[src/rtl/eros_pwr_ctrl.sv]
// EROS cluster power-sequencing controller.
// Gates clock, retains and power-gates banks on sleep; reverses on wake.
module eros_pwr_ctrl #(
  parameter int NHARTS        = 3,
  parameter int N_BANKS       = 2,
  parameter int SETTLE_CYCLES = 4,
  parameter int ACK_TIMEOUT   = 255
) (
  input  logic               clk_i,
  input  logic               rst_ni,
  input  logic [NHARTS-1:0]  sleep_i,
  input  logic               auto_en_i,
  input  logic [N_BANKS-1:0] bank_ret_mask_i,
  input  logic               wakeup_i,
  output logic               clk_en_o,
  output logic [N_BANKS-1:0] set_retentive_no,
  output logic [N_BANKS-1:0] pwrgate_no,
  input  logic [N_BANKS-1:0] pwrgate_ack_ni,
  output logic [2:0]         state_o,
  output logic               off_o,
  output logic               timeout_o,
  input  logic               timeout_clr_i
);

  localparam int CMAX =
    (SETTLE_CYCLES > ACK_TIMEOUT) ?
    SETTLE_CYCLES : ACK_TIMEOUT;
  localparam int CW = $clog2(CMAX + 1);

  localparam logic [CW-1:0] SETTLE_END =
    CW'(SETTLE_CYCLES - 1);
  localparam logic [CW-1:0] ACK_END =
    CW'(ACK_TIMEOUT - 1);
  localparam logic [CW-1:0] CNT_SAT = '1;

  typedef enum logic [2:0] {
    ACTIVE  = 3'd0,
    CLK_OFF = 3'd1,
    RET_ON  = 3'd2,
    PWR_OFF = 3'd3,
    OFF     = 3'd4,
    PWR_ON  = 3'd5,
    RET_OFF = 3'd6,
    CLK_ON  = 3'd7
  } state_t;

  state_t state_q;
  state_t state_d;

  logic [CW-1:0]      cnt_q;
  logic               arm_q;
  logic [N_BANKS-1:0] mask_q;
  logic [N_BANKS-1:0] mask_d;

  logic all_sleep;
  logic enter;
  logic settle_done;
  logic ack_end;
  logic gated_acked;
  logic released;
  logic set_to;
  logic ret_hold;
  logic pg_hold;
  logic clk_on;

  assign all_sleep   = &sleep_i;
  assign enter       = auto_en_i & all_sleep &
                       ~wakeup_i & arm_q;
  assign settle_done = (cnt_q == SETTLE_END);
  assign ack_end     = (cnt_q == ACK_END);
  // retained banks never assert an ack, so they count as done
  assign gated_acked = &(~pwrgate_ack_ni | mask_q);
  assign released    = &pwrgate_ack_ni;
  assign state_o     = state_q;

  always_comb begin
    state_d = state_q;
    mask_d  = mask_q;
    set_to  = 1'b0;
    unique case (state_q)
      ACTIVE: begin
        if (enter) begin
          state_d = CLK_OFF;
          mask_d  = bank_ret_mask_i;
        end
      end
      CLK_OFF: begin
        if (wakeup_i)
          state_d = CLK_ON;
        else if (settle_done)
          state_d = RET_ON;
      end
      RET_ON: begin
        if (wakeup_i)
          state_d = RET_OFF;
        else if (settle_done)
          state_d = PWR_OFF;
      end
      PWR_OFF: begin
        if (gated_acked) begin
          state_d = OFF;
        end else if (ack_end) begin
          state_d = PWR_ON;
          set_to  = 1'b1;
        end
      end
      OFF: begin
        if (wakeup_i)
          state_d = PWR_ON;
      end
      PWR_ON: begin
        if (released) begin
          state_d = RET_OFF;
        end else if (ack_end) begin
          state_d = RET_OFF;
          set_to  = 1'b1;
        end
      end
      RET_OFF: begin
        if (settle_done)
          state_d = CLK_ON;
      end
      CLK_ON: begin
        state_d = ACTIVE;
      end
    endcase
  end

  always_comb begin
    ret_hold = 1'b0;
    pg_hold  = 1'b0;
    clk_on   = 1'b0;
    unique case (1'b1)
      (state_d == ACTIVE),
      (state_d == CLK_ON): clk_on = 1'b1;
      (state_d == RET_ON),
      (state_d == PWR_ON): ret_hold = 1'b1;
      (state_d == PWR_OFF),
      (state_d == OFF): begin
        ret_hold = 1'b1;
        pg_hold  = 1'b1;
      end
      default: ;
    endcase
  end

  always_ff @(posedge clk_i or negedge rst_ni) begin
    if (!rst_ni) begin
      state_q          <= ACTIVE;
      cnt_q            <= '0;
      arm_q            <= 1'b1;
      mask_q           <= '1;
      clk_en_o         <= 1'b1;
      set_retentive_no <= '1;
      pwrgate_no       <= '1;
      off_o            <= 1'b0;
      timeout_o        <= 1'b0;
    end else begin
      state_q <= state_d;
      mask_q  <= mask_d;
      if (state_d != state_q)
        cnt_q <= '0;
      else if (cnt_q != CNT_SAT)
        cnt_q <= cnt_q + 1'b1;
      if (!all_sleep)
        arm_q <= 1'b1;
      else if (state_q == CLK_ON)
        arm_q <= 1'b0;
      if (set_to)
        timeout_o <= 1'b1;
      else if (timeout_clr_i)
        timeout_o <= 1'b0;
      clk_en_o         <= clk_on;
      set_retentive_no <= ret_hold ? ~mask_d : '1;
      pwrgate_no       <= pg_hold ? mask_d : '1;
      off_o            <= (state_d == OFF);
    end
  end

endmodule

[config.mk]
export PLATFORM = asap7
export DESIGN_NAME = eros_pwr_ctrl
export DESIGN_NICKNAME = d
export VERILOG_FILES = /design/src/rtl/eros_pwr_ctrl.sv
export SDC_FILE = /design/constraint.sdc
export NUM_CORES = 1
export LEC_CHECK = 0
export BUFFER_PORTS_ARGS = -buffer_cell BUFx2_ASAP7_75t_R
export CAP_MARGIN = 10
export CORE_UTILIZATION = 51
export CORNER = WC
export DETAILED_ROUTE_END_ITERATION = 6
export GPL_TIMING_DRIVEN = 1
export PLACE_DENSITY = 0.77
export SLEW_MARGIN = 20
export SYNTH_ARGS = -nofsm -noshare
export SYNTH_HDL_FRONTEND = slang
export SYNTH_SLANG_ARGS = --single-unit
export TNS_END_PERCENT = 30
[constraint.sdc]
# times in ps, capacitances in fF
create_clock -name clk_i -period 550 [get_ports clk_i]
set_input_delay 55 -clock clk_i [delete_from_list [all_inputs] [get_ports clk_i]]
set_output_delay 55 -clock clk_i [all_outputs]
set_load 2 [all_outputs]
# After elaboration in Yosys (flattened, before gate mapping)
# Index checks and enable logic that the tools add are counted.
word_totals:
  reg_bits: 21
  latch_bits: 0
  mem_bits_rw: 0
  rom_bits: 0
  in_bits: 12
  output_inout_bits: 10
  word_cells: 73
  mem_count: 0
classes:
  addsub: 1
  multipliers: 0
  div_mod_pow: 0
  order_cmp: 0
  n_eq_ne: 17
  shifts: 0
  muxes: 29
  n_bitwise: 7
  reduce_logical: 10
op_table:
  columns: ["cell", "n"]
  rows:
  - ["3-bit 2-to-1 mux", 11]
  - ["3-bit case mux with 8 select lines", 1]
  - ["3-bit == test, second input constant", 7]
  - ["8-bit 2-to-1 mux", 2]
  - ["3-bit by 2-bit == test with 1-bit output, second input constant", 4]
  - ["1-bit 2-to-1 mux", 10]
  - ["8-bit by 1-bit adder with 8-bit output, second input constant", 1]
  - ["8-bit by 2-bit == test with 1-bit output, second input constant", 1]
  - ["8-bit == test, second input constant", 1]
  - ["2-bit 2-to-1 mux", 4]
  - ["8-bit inequality test, second input constant", 1]
  - ["3-bit logical NOT", 2]
  - ["2-bit inverter", 2]
  - ["2-bit AND reduction", 2]
  - ["2-bit nonzero test", 2]
  - ["2-bit OR reduction", 2]
  - ["4-bit OR reduction", 1]
  - ["1-bit bitwise AND", 3]
  - ["3-bit by 1-bit == test with 1-bit output, second input constant", 1]
  - ["3-bit inequality test", 1]
  - ["3-bit AND reduction", 1]
  - ["2-bit by 1-bit inequality test with 1-bit output, second input constant", 1]
  - ["2-bit bitwise OR", 1]
  - ["1-bit case mux with 2 select lines", 1]
  - ["1-bit inverter", 1]

# Longest topological paths before layout
# Gate-level depths: netlist (run 1).
logic_depth:
  depth_word: 10
  ltp_mapped: 9
  ltp_nobuf: 6

# Worst setup path after synthesis (run 1)
# No wires, ideal clock.
synth_timing:
  path_kind: "register -> register"
  from: "register cnt_q[3]"
  to: "register cnt_q[0]"
  setup_time_ps: 32.5
  t_arrival_ps: 529.0
  required_ps: 517.5
  path_slack_ps: -11.4
  path_stages_with_launch: 9
  n_path_buf: 2
  period_less_slack_ps: 561.4
  path_cell_list: "DFFASRHQNx1 -> OR4x1 -> OR4x1 -> AO221x1 -> OR3x1 -> BUFx3 -> AOI221x1 -> OA211x2 -> BUFx6f"
synth_between:
  elab_chain_len: 6
synth_lines:
  columns: ["element", "line_no", "rtl"]
  rows:
  - ["start: declaration", "50", "logic [CW-1:0] cnt_q;"]
  - ["start signal: assignment", "164", "cnt_q <= cnt_q + 1'b1;"]
  - ["8-bit == test / 8-bit by 2-bit == test with 1-bit output (equally long branches)", "70, 69", null]
  - ["3-bit 2-to-1 mux, on equally long branches (2 in series)", null, null]
  - ["3-bit case mux with 8 select lines *", "80", "unique case (state_q)"]
  - ["named net state_d[0]", "48", "state_t state_d;"]
  - ["3-bit inequality test *", "161", "if (state_d != state_q)"]
  - ["8-bit 2-to-1 mux / 2-bit nonzero test (equally long branches)", null, null]
# The timed path passes the listed nets; every way through them passes the cells marked *.
# A chain may end at the register's enable or synchronous reset.

# Worst setup path in the final report (run 1)
layout_timing:
  from: "register cnt_q[5]"
  to: "register cnt_q[6]"
layout_between:
  elab_chain_len: 6
layout_lines:
  columns: ["element", "line_no"]
  rows:
  - ["8-bit == test / 8-bit by 2-bit == test with 1-bit output (equally long branches)", "70, 69"]
  - ["3-bit 2-to-1 mux, on equally long branches (2 in series)", null]
  - ["3-bit case mux with 8 select lines", "80"]
  - ["3-bit inequality test", "161"]
  - ["8-bit 2-to-1 mux / 2-bit nonzero test (equally long branches)", null]
# Parallel ways exist; a longest one is shown, timed or not. The select of a mux whose other input is x is not followed.

==> results of run 1 <==
area by class of cell:
type / instances / area [sq um]
Clock buffer: 4 / 0.4228
Fill cell: 172 / 11.40
Inverter: 17 / 0.7582
Multi-Input combinational cell: 76 / 8.048
Sequential cell: 21 / 7.961
Tap cell: 42 / 1.225
Tie cell: 21 / 0.9185
Timing Repair Buffer: 31 / 2.333
path summary, 6_finish.rpt:
kind	from	endpoint	slack, ps	cells after the start
setup / recovery	cnt_q[5]$_DFFE_PN0P_	cnt_q[6]$_DFFE_PN0P_	32	7
hold / removal	timeout_clr_i	timeout_o$_DFFE_PN0P_	8	3
setup reg to reg	cnt_q[5]$_DFFE_PN0P_	cnt_q[6]$_DFFE_PN0P_	32	7
hold reg to reg	arm_q$_DFFE_PN1P_	arm_q$_DFFE_PN1P_	83	1
max in group asynchronous	rst_ni	clk_en_o$_DFF_PN1_	441	2
min in group asynchronous	rst_ni	state_o[1]$_DFF_PN0_	22	2
cells by family after synthesis:
group           synth area share (%)
fa+ha+maj                     0.7457
compound gates                 14.66
other cells                   0.2486
buf+inv                        8.782
simple gates                   27.59
xor+xnor                       2.734
flops                          45.24
worst min-delay path, stage by stage:
cell and delay (ps):
BUFx2 19, BUFx2 24, OAI22x1 11
flip-flops by register name, indices dropped and copies added (netlist names):
name	flops
arm_q	1
clk_en_o	1
cnt_q	8
mask_q	2
off_o	1
pwrgate_no	2
set_retentive_no	2
state_o	3
timeout_o	1
synth_stat cells, drive strengths merged:
cell | count | area, sq um
AO21 | 4 | 0.3499
AND3 | 11 | 0.9623
OA211 | 2 | 0.2333
MAJ | 1 | 0.1312
OR2 | 3 | 0.3208
XNOR2 | 2 | 0.3208
OAI21 | 3 | 0.3499
OAI22 | 1 | 0.1458
INV | 17 | 0.7582
AND4 | 5 | 0.5686
OA21 | 5 | 0.5103
AO221 | 2 | 0.3062
NAND3 | 2 | 0.3208
BUF | 7 | 0.7873
AO22 | 1 | 0.1312
DFFASRHQN | 21 | 7.961
OR3 | 5 | 0.4374
OR4 | 2 | 0.2041
AOI22 | 1 | 0.1458
AND2 | 5 | 0.4374
NOR2 | 6 | 0.5249
TIEHI | 1 | 0.04374
NAND2 | 11 | 0.9623
AND5 | 1 | 0.1166
AOI221 | 2 | 0.4082
XOR2 | 1 | 0.1604
through the flow:
step	instance area, sq um	setup WS [ps]
6_report	21.67	31.93
5_1_grt	21.67	17.95
4_1_cts	21.52	9.426
3_5_place_dp	20.95	10.76
3_3_place_gp	20.95	17.77
2_1_floorplan	18.47	-4.254
metal layers:
layer	GRT usage, %	part of all wire (%)	vias up
M1	-	-	485
M6	0	0	0
M2	14.09	37	681
M5	2.450	3.1	0
M7	0	0	-
M4	2.083	10	13
M3	13.03	49	64
power by group through the flow:
stage	Sequential, mW	Clock [mW]	Combinational [mW]
after global routing	0.0525	0.0223	0.0869
after floorplan	0.0493	0	0.0754
after CTS	0.0518	0.0214	0.0789
after global placement	0.0525	0	0.0774
final	0.0517	0.0210	0.0826
after detailed placement	0.0528	0	0.0785
repair_timing:
item                                    CTS  global route
hold buffers                              2             0
setup buffers                             0             1
endpoints found under the hold margin    12             0
endpoints found under the setup margin    0             3
==> impl_metrics.json, run 1 <==
{
  "outcome": "finished clean",
  "slew_headroom_pct": 49.45,
  "p_int_mw": 0.09440,
  "htree_levels": 1,
  "diodes": 0,
  "nNetsFinal": 183,
  "m4_length_um": 30,
  "dieArea_sq_um": 62.00,
  "detail_route.vias_per_cell": 5.863,
  "power_frac_seq_pct": 33.3,
  "slew_viol_final": 0,
  "grt_max_degree": 22,
  "start_util_pct": 53.22,
  "fin_crit_sh_pct": 94.19,
  "p_switching_mw": 0.06072,
  "clock_latency_ps": 70,
  "cts_root_buffer": "BUFx2",
  "path_max_fanout": 8,
  "worstMarginPinSlew_ps": 161.8,
  "total_leakage_power_nw": 208.3,
  "report.power.total_mw": 0.1553,
  "syn2layout_area_growth_pct": 23.12,
  "setup_viol": 0,
  "syn_inst": 122,
  "fin_cells": 212,
  "crit_top_cell": "OR4x1",
  "critPathTopFamily": "simple AND/OR/NAND/NOR gates",
  "worst_setup_path_end_kind": "register",
  "drtPass1Iterations": 2,
  "clk_pin_slew_ps": 53,
  "powerDensity_nw_per_um2": 7169,
  "numCtsBuffers": 3,
  "drt-initial-drc-count": 20,
  "crit_type": "register to register",
  "clockPowerShare_pct": 13.5,
  "cp_slowest_cell": "DFFASRHQNx1",
  "cp_data_required_time_ps": 596,
  "totalWireLength_um": 295,
  "dr_wl_m3_um": 146,
  "fp.dieW_um": 7.874,
  "portBuffers": 21,
  "synth_area_sq_um": 17.60,
  "wirelength_m2_um": 108,
  "drc": 0,
  "cts_tree": "done",
  "dp_hpwl_um": 238.5,
  "pin_count": 22,
  "drive_gt1_share_pct": 35.29,
  "period_minus_slack_ps": 518.1,
  "cp_cell_sequence": "OR4x1 > OR4x1 > AO221x1 > OR3x1 > AOI221x1 > BUFx6f > AND4x2",
  "die_h_um": 7.874,
  "ctsResizeCount": 0,
  "post-route-util_pct": 65.52,
  "wire_per_inst_um": 1.392,
  "cp_num_buf_inv": 1,
  "cap_viol_max_count": 0,
  "yosysSeqAreaShare_pct": 45.24,
  "clockBufferDepth": 2,
  "synth.avg_cell_area_sq_um": 0.1442,
  "rsz0062_at_grt": "false",
  "hp-class": "input pin to register",
  "place_inst": 205,
  "grt_pass1_vias": 1183,
  "grt_overflow": 0,
  "dr_total_vias": 1243,
  "peakVddDrop_uv": 4231,
  "ys_warn_count": 1,
  "rows": 21,
  "mostFrequentLayoutCell": "BUFx2",
  "setup_tns_ps": 0,
  "detail-route-antenna-nets": 0,
  "critPathMaxStageDelay_ps": 115,
  "final_cell_mix": "BUFx2, DFFASRHQNx1, TIEHIx1",
  "finalClockSkew_ps": 7.663,
  "core_sq_um": 33.07,
  "grt_usage_pct": 6.436,
  "combPwrFrac_pct": 53.2,
  "clock_sinks": 21,
  "place.gp.congestion": 0.4919,
  "ys_types": 34,
  "holdWs_ps": 8.361,
  "switching_share_pct": 39.09,
  "critPathLaunchType": "register",
  "arrival_ps": 564,
  "fmax_mhz": 1930,
  "grt_pass1_wl_um": 498,
  "ys_seq_elements": 21,
  "hold_viol_final": 0
}
(Power assumes the default switching activity.)
==> run 2, diff against run 1 <==
--- a/config.mk
+++ b/config.mk
@@ -13,4 +13,5 @@
 export GPL_TIMING_DRIVEN = 1
 export PLACE_DENSITY = 0.77
+export REMOVE_ABC_BUFFERS = 1
 export SLEW_MARGIN = 20
 export SYNTH_ARGS = -nofsm -noshare
==> constraint.sdc (replaced) <==
# times in ps, capacitances in fF
create_clock -name clk_i -period 550 [get_ports clk_i]
set_input_delay 0 -clock clk_i [delete_from_list [all_inputs] [get_ports clk_i]]
set_output_delay 0 -clock clk_i [all_outputs]
set_load 2 [all_outputs]
==> impl_metrics.json, run 2 (same netlist as run 1, synthesis figures left out) <==
{
  "outcome": "finished clean",
  "crit_top_cell": "OR4x1",
  "post-cts-setup-buffers": 0,
  "drtPass1Iterations": 3,
  "hold_viol_final": 0,
  "cap_viol_max_count": 0,
  "stdcell_area_sq_um": 22.48,
  "wirelength_m2_um": 113,
  "cts_tree": "done",
  "cp_data_required_time_ps": 599,
  "core_sq_um": 33.07,
  "final_cell_mix": "BUFx2, DFFASRHQNx1, TIEHIx1",
  "cp_cell_sequence": "OR4x1 > OR4x1 > AO221x1 > OR3x1 > AOI221x1 > AND4x2",
  "powerDensity_nw_per_um2": 6673,
  "power_frac_seq_pct": 34.5,
  "drt-initial-drc-count": 37,
  "arrival_ps": 578,
  "place_inst": 208,
  "dr_total_vias": 1319,
  "fmax_mhz": 1891,
  "total_leakage_power_nw": 220.3,
  "switching_share_pct": 40.67,
  "critPathTopFamily": "simple AND/OR/NAND/NOR gates",
  "place_ws_ps": 28.58,
  "cp_num_buf_inv": 0,
  "pin_count": 22,
  "mostFrequentLayoutCell": "BUFx2",
  "totalWireLength_um": 315,
  "fin_crit_sh_pct": 96.13,
  "setup_viol": 0,
  "critPathMaxStageDelay_ps": 115,
  "p_switching_mw": 0.06102,
  "diodes": 0,
  "worst_setup_path_end_kind": "register",
  "worstMarginPinSlew_ps": 155.8,
  "finalClockSkew_ps": 6.476,
  "portBuffers": 21,
  "p_int_mw": 0.08878,
  "slew_viol_final": 0,
  "detail_route.vias_per_cell": 5.836,
  "grt_pass1_wl_um": 535,
  "crit_type": "register to register",
  "dieArea_sq_um": 62.00,
  "post-route-util_pct": 67.99,
  "htree_levels": 1,
  "setup_slack_ps": 21.29,
  "syn2layout_area_growth_pct": 27.76,
  "grt_usage_pct": 6.826,
  "detail-route-antenna-nets": 0,
  "top_register": "cnt_q",
  "critPathLaunchType": "register",
  "drc": 0,
  "grt_overflow": 0,
  "nNetsFinal": 197,
  "clock_latency_ps": 70,
  "grt_pass1_vias": 1248,
  "clock_sinks": 21,
  "m4_length_um": 31,
  "holdWs_ps": 1.367,
  "combPwrFrac_pct": 54.8,
  "peakVddDrop_uv": 3740,
  "slew_headroom_pct": 51.30,
  "path_max_fanout": 8,
  "grt_max_degree": 22,
  "fp.dieW_um": 7.874,
  "rows": 21,
  "placed_cell_area_sq_um": 21.17,
  "dp_hpwl_um": 245.2,
  "fin_cells": 226,
  "clk_pin_slew_ps": 53,
  "drive_gt1_share_pct": 40.22,
  "start_util_pct": 53.22,
  "largest_reg_flops": 8,
  "dr_wl_m3_um": 156,
  "wire_per_inst_um": 1.394,
  "period_minus_slack_ps": 528.7,
  "clockBufferDepth": 2,
  "place.gp.congestion": 0.5036,
  "numCtsBuffers": 3,
  "die_h_um": 7.874,
  "hp-class": "input pin to register",
  "cp_slowest_cell": "DFFASRHQNx1",
  "rsz0062_at_grt": "false",
  "clockPowerShare_pct": 10.7,
  "r2r_setup_slack_ps": 21,
  "cts_root_buffer": "BUFx2"
}
-- run 2: cell count changes in the layout (fill, tap and decap cells not counted) --
cell    previous run  this run
BUFx10             1         0
BUFx6f             1         0
BUFx2             33        49
-- run 2: final cells by class --
type | count | area, sq um
fillers | 173 | 10.59
multi-input cells | 76 | 8.048
flip-flops and latches | 21 | 7.961
repair buffers | 45 | 3.281
well taps | 42 | 1.225
tie cells | 21 | 0.9185
inverters | 17 | 0.7582
clock buffers | 4 | 0.2916
-- run 2: worst min-delay path: cells and delay by family --
| family | cells | cell delay, ps |
|---|---|---|
| buf+inv | 4 | 93 |
| compound gates | 1 | 11 |
-- run 2: timing repair --
item,4_1_cts,5_1_grt
hold buffers,14,0
resized for setup,0,0
endpoints found under the hold margin,29,0
-- run 2: metrics by stage --
stage	total power, mW	TNS [ps]
floorplan	0.1130	-2.601
global placement	0.1319	0
detailed placement	0.1336	0
CTS	0.1501	0
global route	0.1558	0
finish	0.1500	0
-- run 2: power by group through the flow --
stage | registers (mW) | logic [mW] | clock network (mW)
finish | 0.0518 | 0.0822 | 0.0161
global route | 0.0523 | 0.0863 | 0.0172
floorplan | 0.0530 | 0.0600 | 0
CTS | 0.0517 | 0.0820 | 0.0163
detailed placement | 0.0528 | 0.0809 | 0
global placement | 0.0525 | 0.0793 | 0
-- run 2: routing by layer --
layer	share of wire, %	vias to the layer above	GRT usage [%]
M7	0	-	0
M6	0	0	0
M5	4.4	0	3.026
M4	9.8	14	1.875
M3	50	73	13.62
M2	36	719	15.13
M1	-	513	-
-- run 2: path summary, 6_finish.rpt --
check,from,end,cells past startpoint
hold reg to reg,mask_q[0]$_DFF_PN1_,mask_q[0]$_DFF_PN1_,2
hold / removal,timeout_clr_i,timeout_o$_DFFE_PN0P_,5
setup / recovery,cnt_q[5]$_DFFE_PN0P_,cnt_q[2]$_DFFE_PN0P_,6
max in group asynchronous,rst_ni,set_retentive_no[0]$_DFF_PN1_,4
setup reg to reg,cnt_q[5]$_DFFE_PN0P_,cnt_q[2]$_DFFE_PN0P_,6
min in group asynchronous,rst_ni,cnt_q[7]$_DFFE_PN0P_,4
==> run 3, diff against run 2 <==
==> constraint.sdc (replaced) <==
# times in ps, capacitances in fF
create_clock -name clk_i -period 550 [get_ports clk_i]
set_input_delay 110 -clock clk_i [delete_from_list [all_inputs] [get_ports clk_i]]
set_output_delay 110 -clock clk_i [all_outputs]
set_load 2 [all_outputs]
==> impl_metrics.json, run 3 (same netlist as run 1, synthesis figures left out) <==
{
  "seqCellArea_sq_um": 7.961,
  "drc": 0,
  "worst_setup_path_end_kind": "register",
  "place_ws_ps": 32.09,
  "clockPowerShare_pct": 10.9,
  "core_sq_um": 33.07,
  "hold_buffers": 0,
  "cp_num_buf_inv": 0,
  "p_switching_mw": 0.06012,
  "grt_max_degree": 22,
  "final_cell_mix": "BUFx2, DFFASRHQNx1, TIEHIx1",
  "grt_pass1_vias": 1143,
  "totalWireLength_um": 299,
  "crit_top_cell": "OR4x1",
  "cts_tree": "done",
  "portBuffers": 21,
  "critPathMaxStageDelay_ps": 115,
  "path_max_fanout": 8,
  "n_fill_cell": 184,
  "rsz0062_at_grt": "false",
  "peakVddDrop_uv": 4383,
  "critPathLaunchType": "register",
  "clockBufferDepth": 2,
  "hold_viol_final": 0,
  "ctsResizeCount": 0,
  "period_minus_slack_ps": 522.1,
  "slew_viol_final": 0,
  "cts_root_buffer": "BUFx2",
  "grt_usage_pct": 6.569,
  "mostFrequentLayoutCell": "BUFx2",
  "detail_route.vias_per_cell": 5.840,
  "diodes": 0,
  "setup_slack_ps": 27.88,
  "largest_reg_flops": 8,
  "top_register": "cnt_q",
  "total_leakage_power_nw": 204.4,
  "htree_levels": 1,
  "start_util_pct": 53.22,
  "grt_pass1_wl_um": 514,
  "placed_cell_area_sq_um": 21.17,
  "fmax_mhz": 1915,
  "nNetsFinal": 183,
  "critPathTopFamily": "simple AND/OR/NAND/NOR gates",
  "die_h_um": 7.874,
  "drive_gt1_share_pct": 35.29,
  "hp-class": "input pin to register",
  "cp_cell_sequence": "OR4x1 > OR4x1 > AO221x1 > OR3x1 > AOI221x1 > AND4x2",
  "switching_share_pct": 40.56,
  "cp_slowest_cell": "DFFASRHQNx1",
  "multi_input_area_sq_um": 8.048,
  "drt-initial-drc-count": 16,
  "numCtsBuffers": 3,
  "clk_pin_slew_ps": 56,
  "combPwrFrac_pct": 54.2,
  "dr_total_vias": 1238,
  "place.gp.congestion": 0.5009,
  "finalClockSkew_ps": 7.857,
  "fp.dieW_um": 7.874,
  "arrival_ps": 572,
  "rows": 21,
  "post-route-util_pct": 64.90,
  "fin_crit_sh_pct": 94.93,
  "outcome": "finished clean",
  "report.power.total_mw": 0.1482,
  "cap_viol_max_count": 0,
  "power_frac_seq_pct": 34.9,
  "stdcell_area_sq_um": 21.46,
  "wire_per_inst_um": 1.410,
  "p_int_mw": 0.08791,
  "slew_headroom_pct": 50.98,
  "clock_latency_ps": 70,
  "grt_overflow": 0,
  "crit_type": "register to register",
  "dieArea_sq_um": 62.00,
  "drtPass1Iterations": 2,
  "detail-route-antenna-nets": 0,
  "post-cts-setup-buffers": 0,
  "dp_hpwl_um": 239.9,
  "pin_count": 22,
  "cp_data_required_time_ps": 600,
  "setup_viol": 0,
  "clock_sinks": 21,
  "syn2layout_area_growth_pct": 21.96,
  "powerDensity_nw_per_um2": 6907,
  "worstMarginPinSlew_ps": 156.9
}
run 3: layer usage:
layer  wire length (um)  part of all wire (%)  global-route usage (%)
M3                  147                    49                   12.93
M7                    0                     0                       0
M6                    0                     0                       0
M4                   28                   9.4                   2.153
M2                  110                    37                   14.52
M5                   13                   4.3                   2.810
run 3: path summary, 6_finish.rpt:
| path | startpoint | to | slack [ps] | depth (start not counted) |
|---|---|---|---|---|
| max | cnt_q[5]$_DFFE_PN0P_ | cnt_q[2]$_DFFE_PN0P_ | 28 | 6 |
| min | timeout_clr_i | timeout_o$_DFFE_PN0P_ | 39 | 2 |
| max reg2reg | cnt_q[5]$_DFFE_PN0P_ | cnt_q[2]$_DFFE_PN0P_ | 28 | 6 |
| min reg2reg | timeout_o$_DFFE_PN0P_ | timeout_o$_DFFE_PN0P_ | 82 | 1 |
| max in group asynchronous | rst_ni | clk_en_o$_DFF_PN1_ | 412 | 1 |
| min in group asynchronous | rst_ni | cnt_q[7]$_DFFE_PN0P_ | 53 | 1 |
run 3: stage by stage:
stage               hold WS, ps  setup TNS (ps)  cells
floorplan                 67.16          -2.601    135
global placement          82.12               0    208
detailed placement        83.98               0    208
CTS                       37.50               0    212
global route              34.11               0    212
finish                    38.93               0    212
run 3: cell type report:
type / instances / area share (%)
flip-flops and latches: 21 / 37.09
inverters: 17 / 3.533
repair buffers: 31 / 10.53
multi-input cells: 76 / 37.50
tie cells: 21 / 4.280
clock buffers: 4 / 1.359
well taps: 42 / 5.707
run 3: power groups by stage:
stage | Clock, mW | Sequential, mW | Combinational (mW)
2_1_floorplan | 0 | 0.0530 | 0.0600
3_3_place_gp | 0 | 0.0526 | 0.0794
3_5_place_dp | 0 | 0.0527 | 0.0804
4_1_cts | 0.0164 | 0.0517 | 0.0806
5_1_grt | 0.0177 | 0.0525 | 0.0844
6_report | 0.0161 | 0.0517 | 0.0804
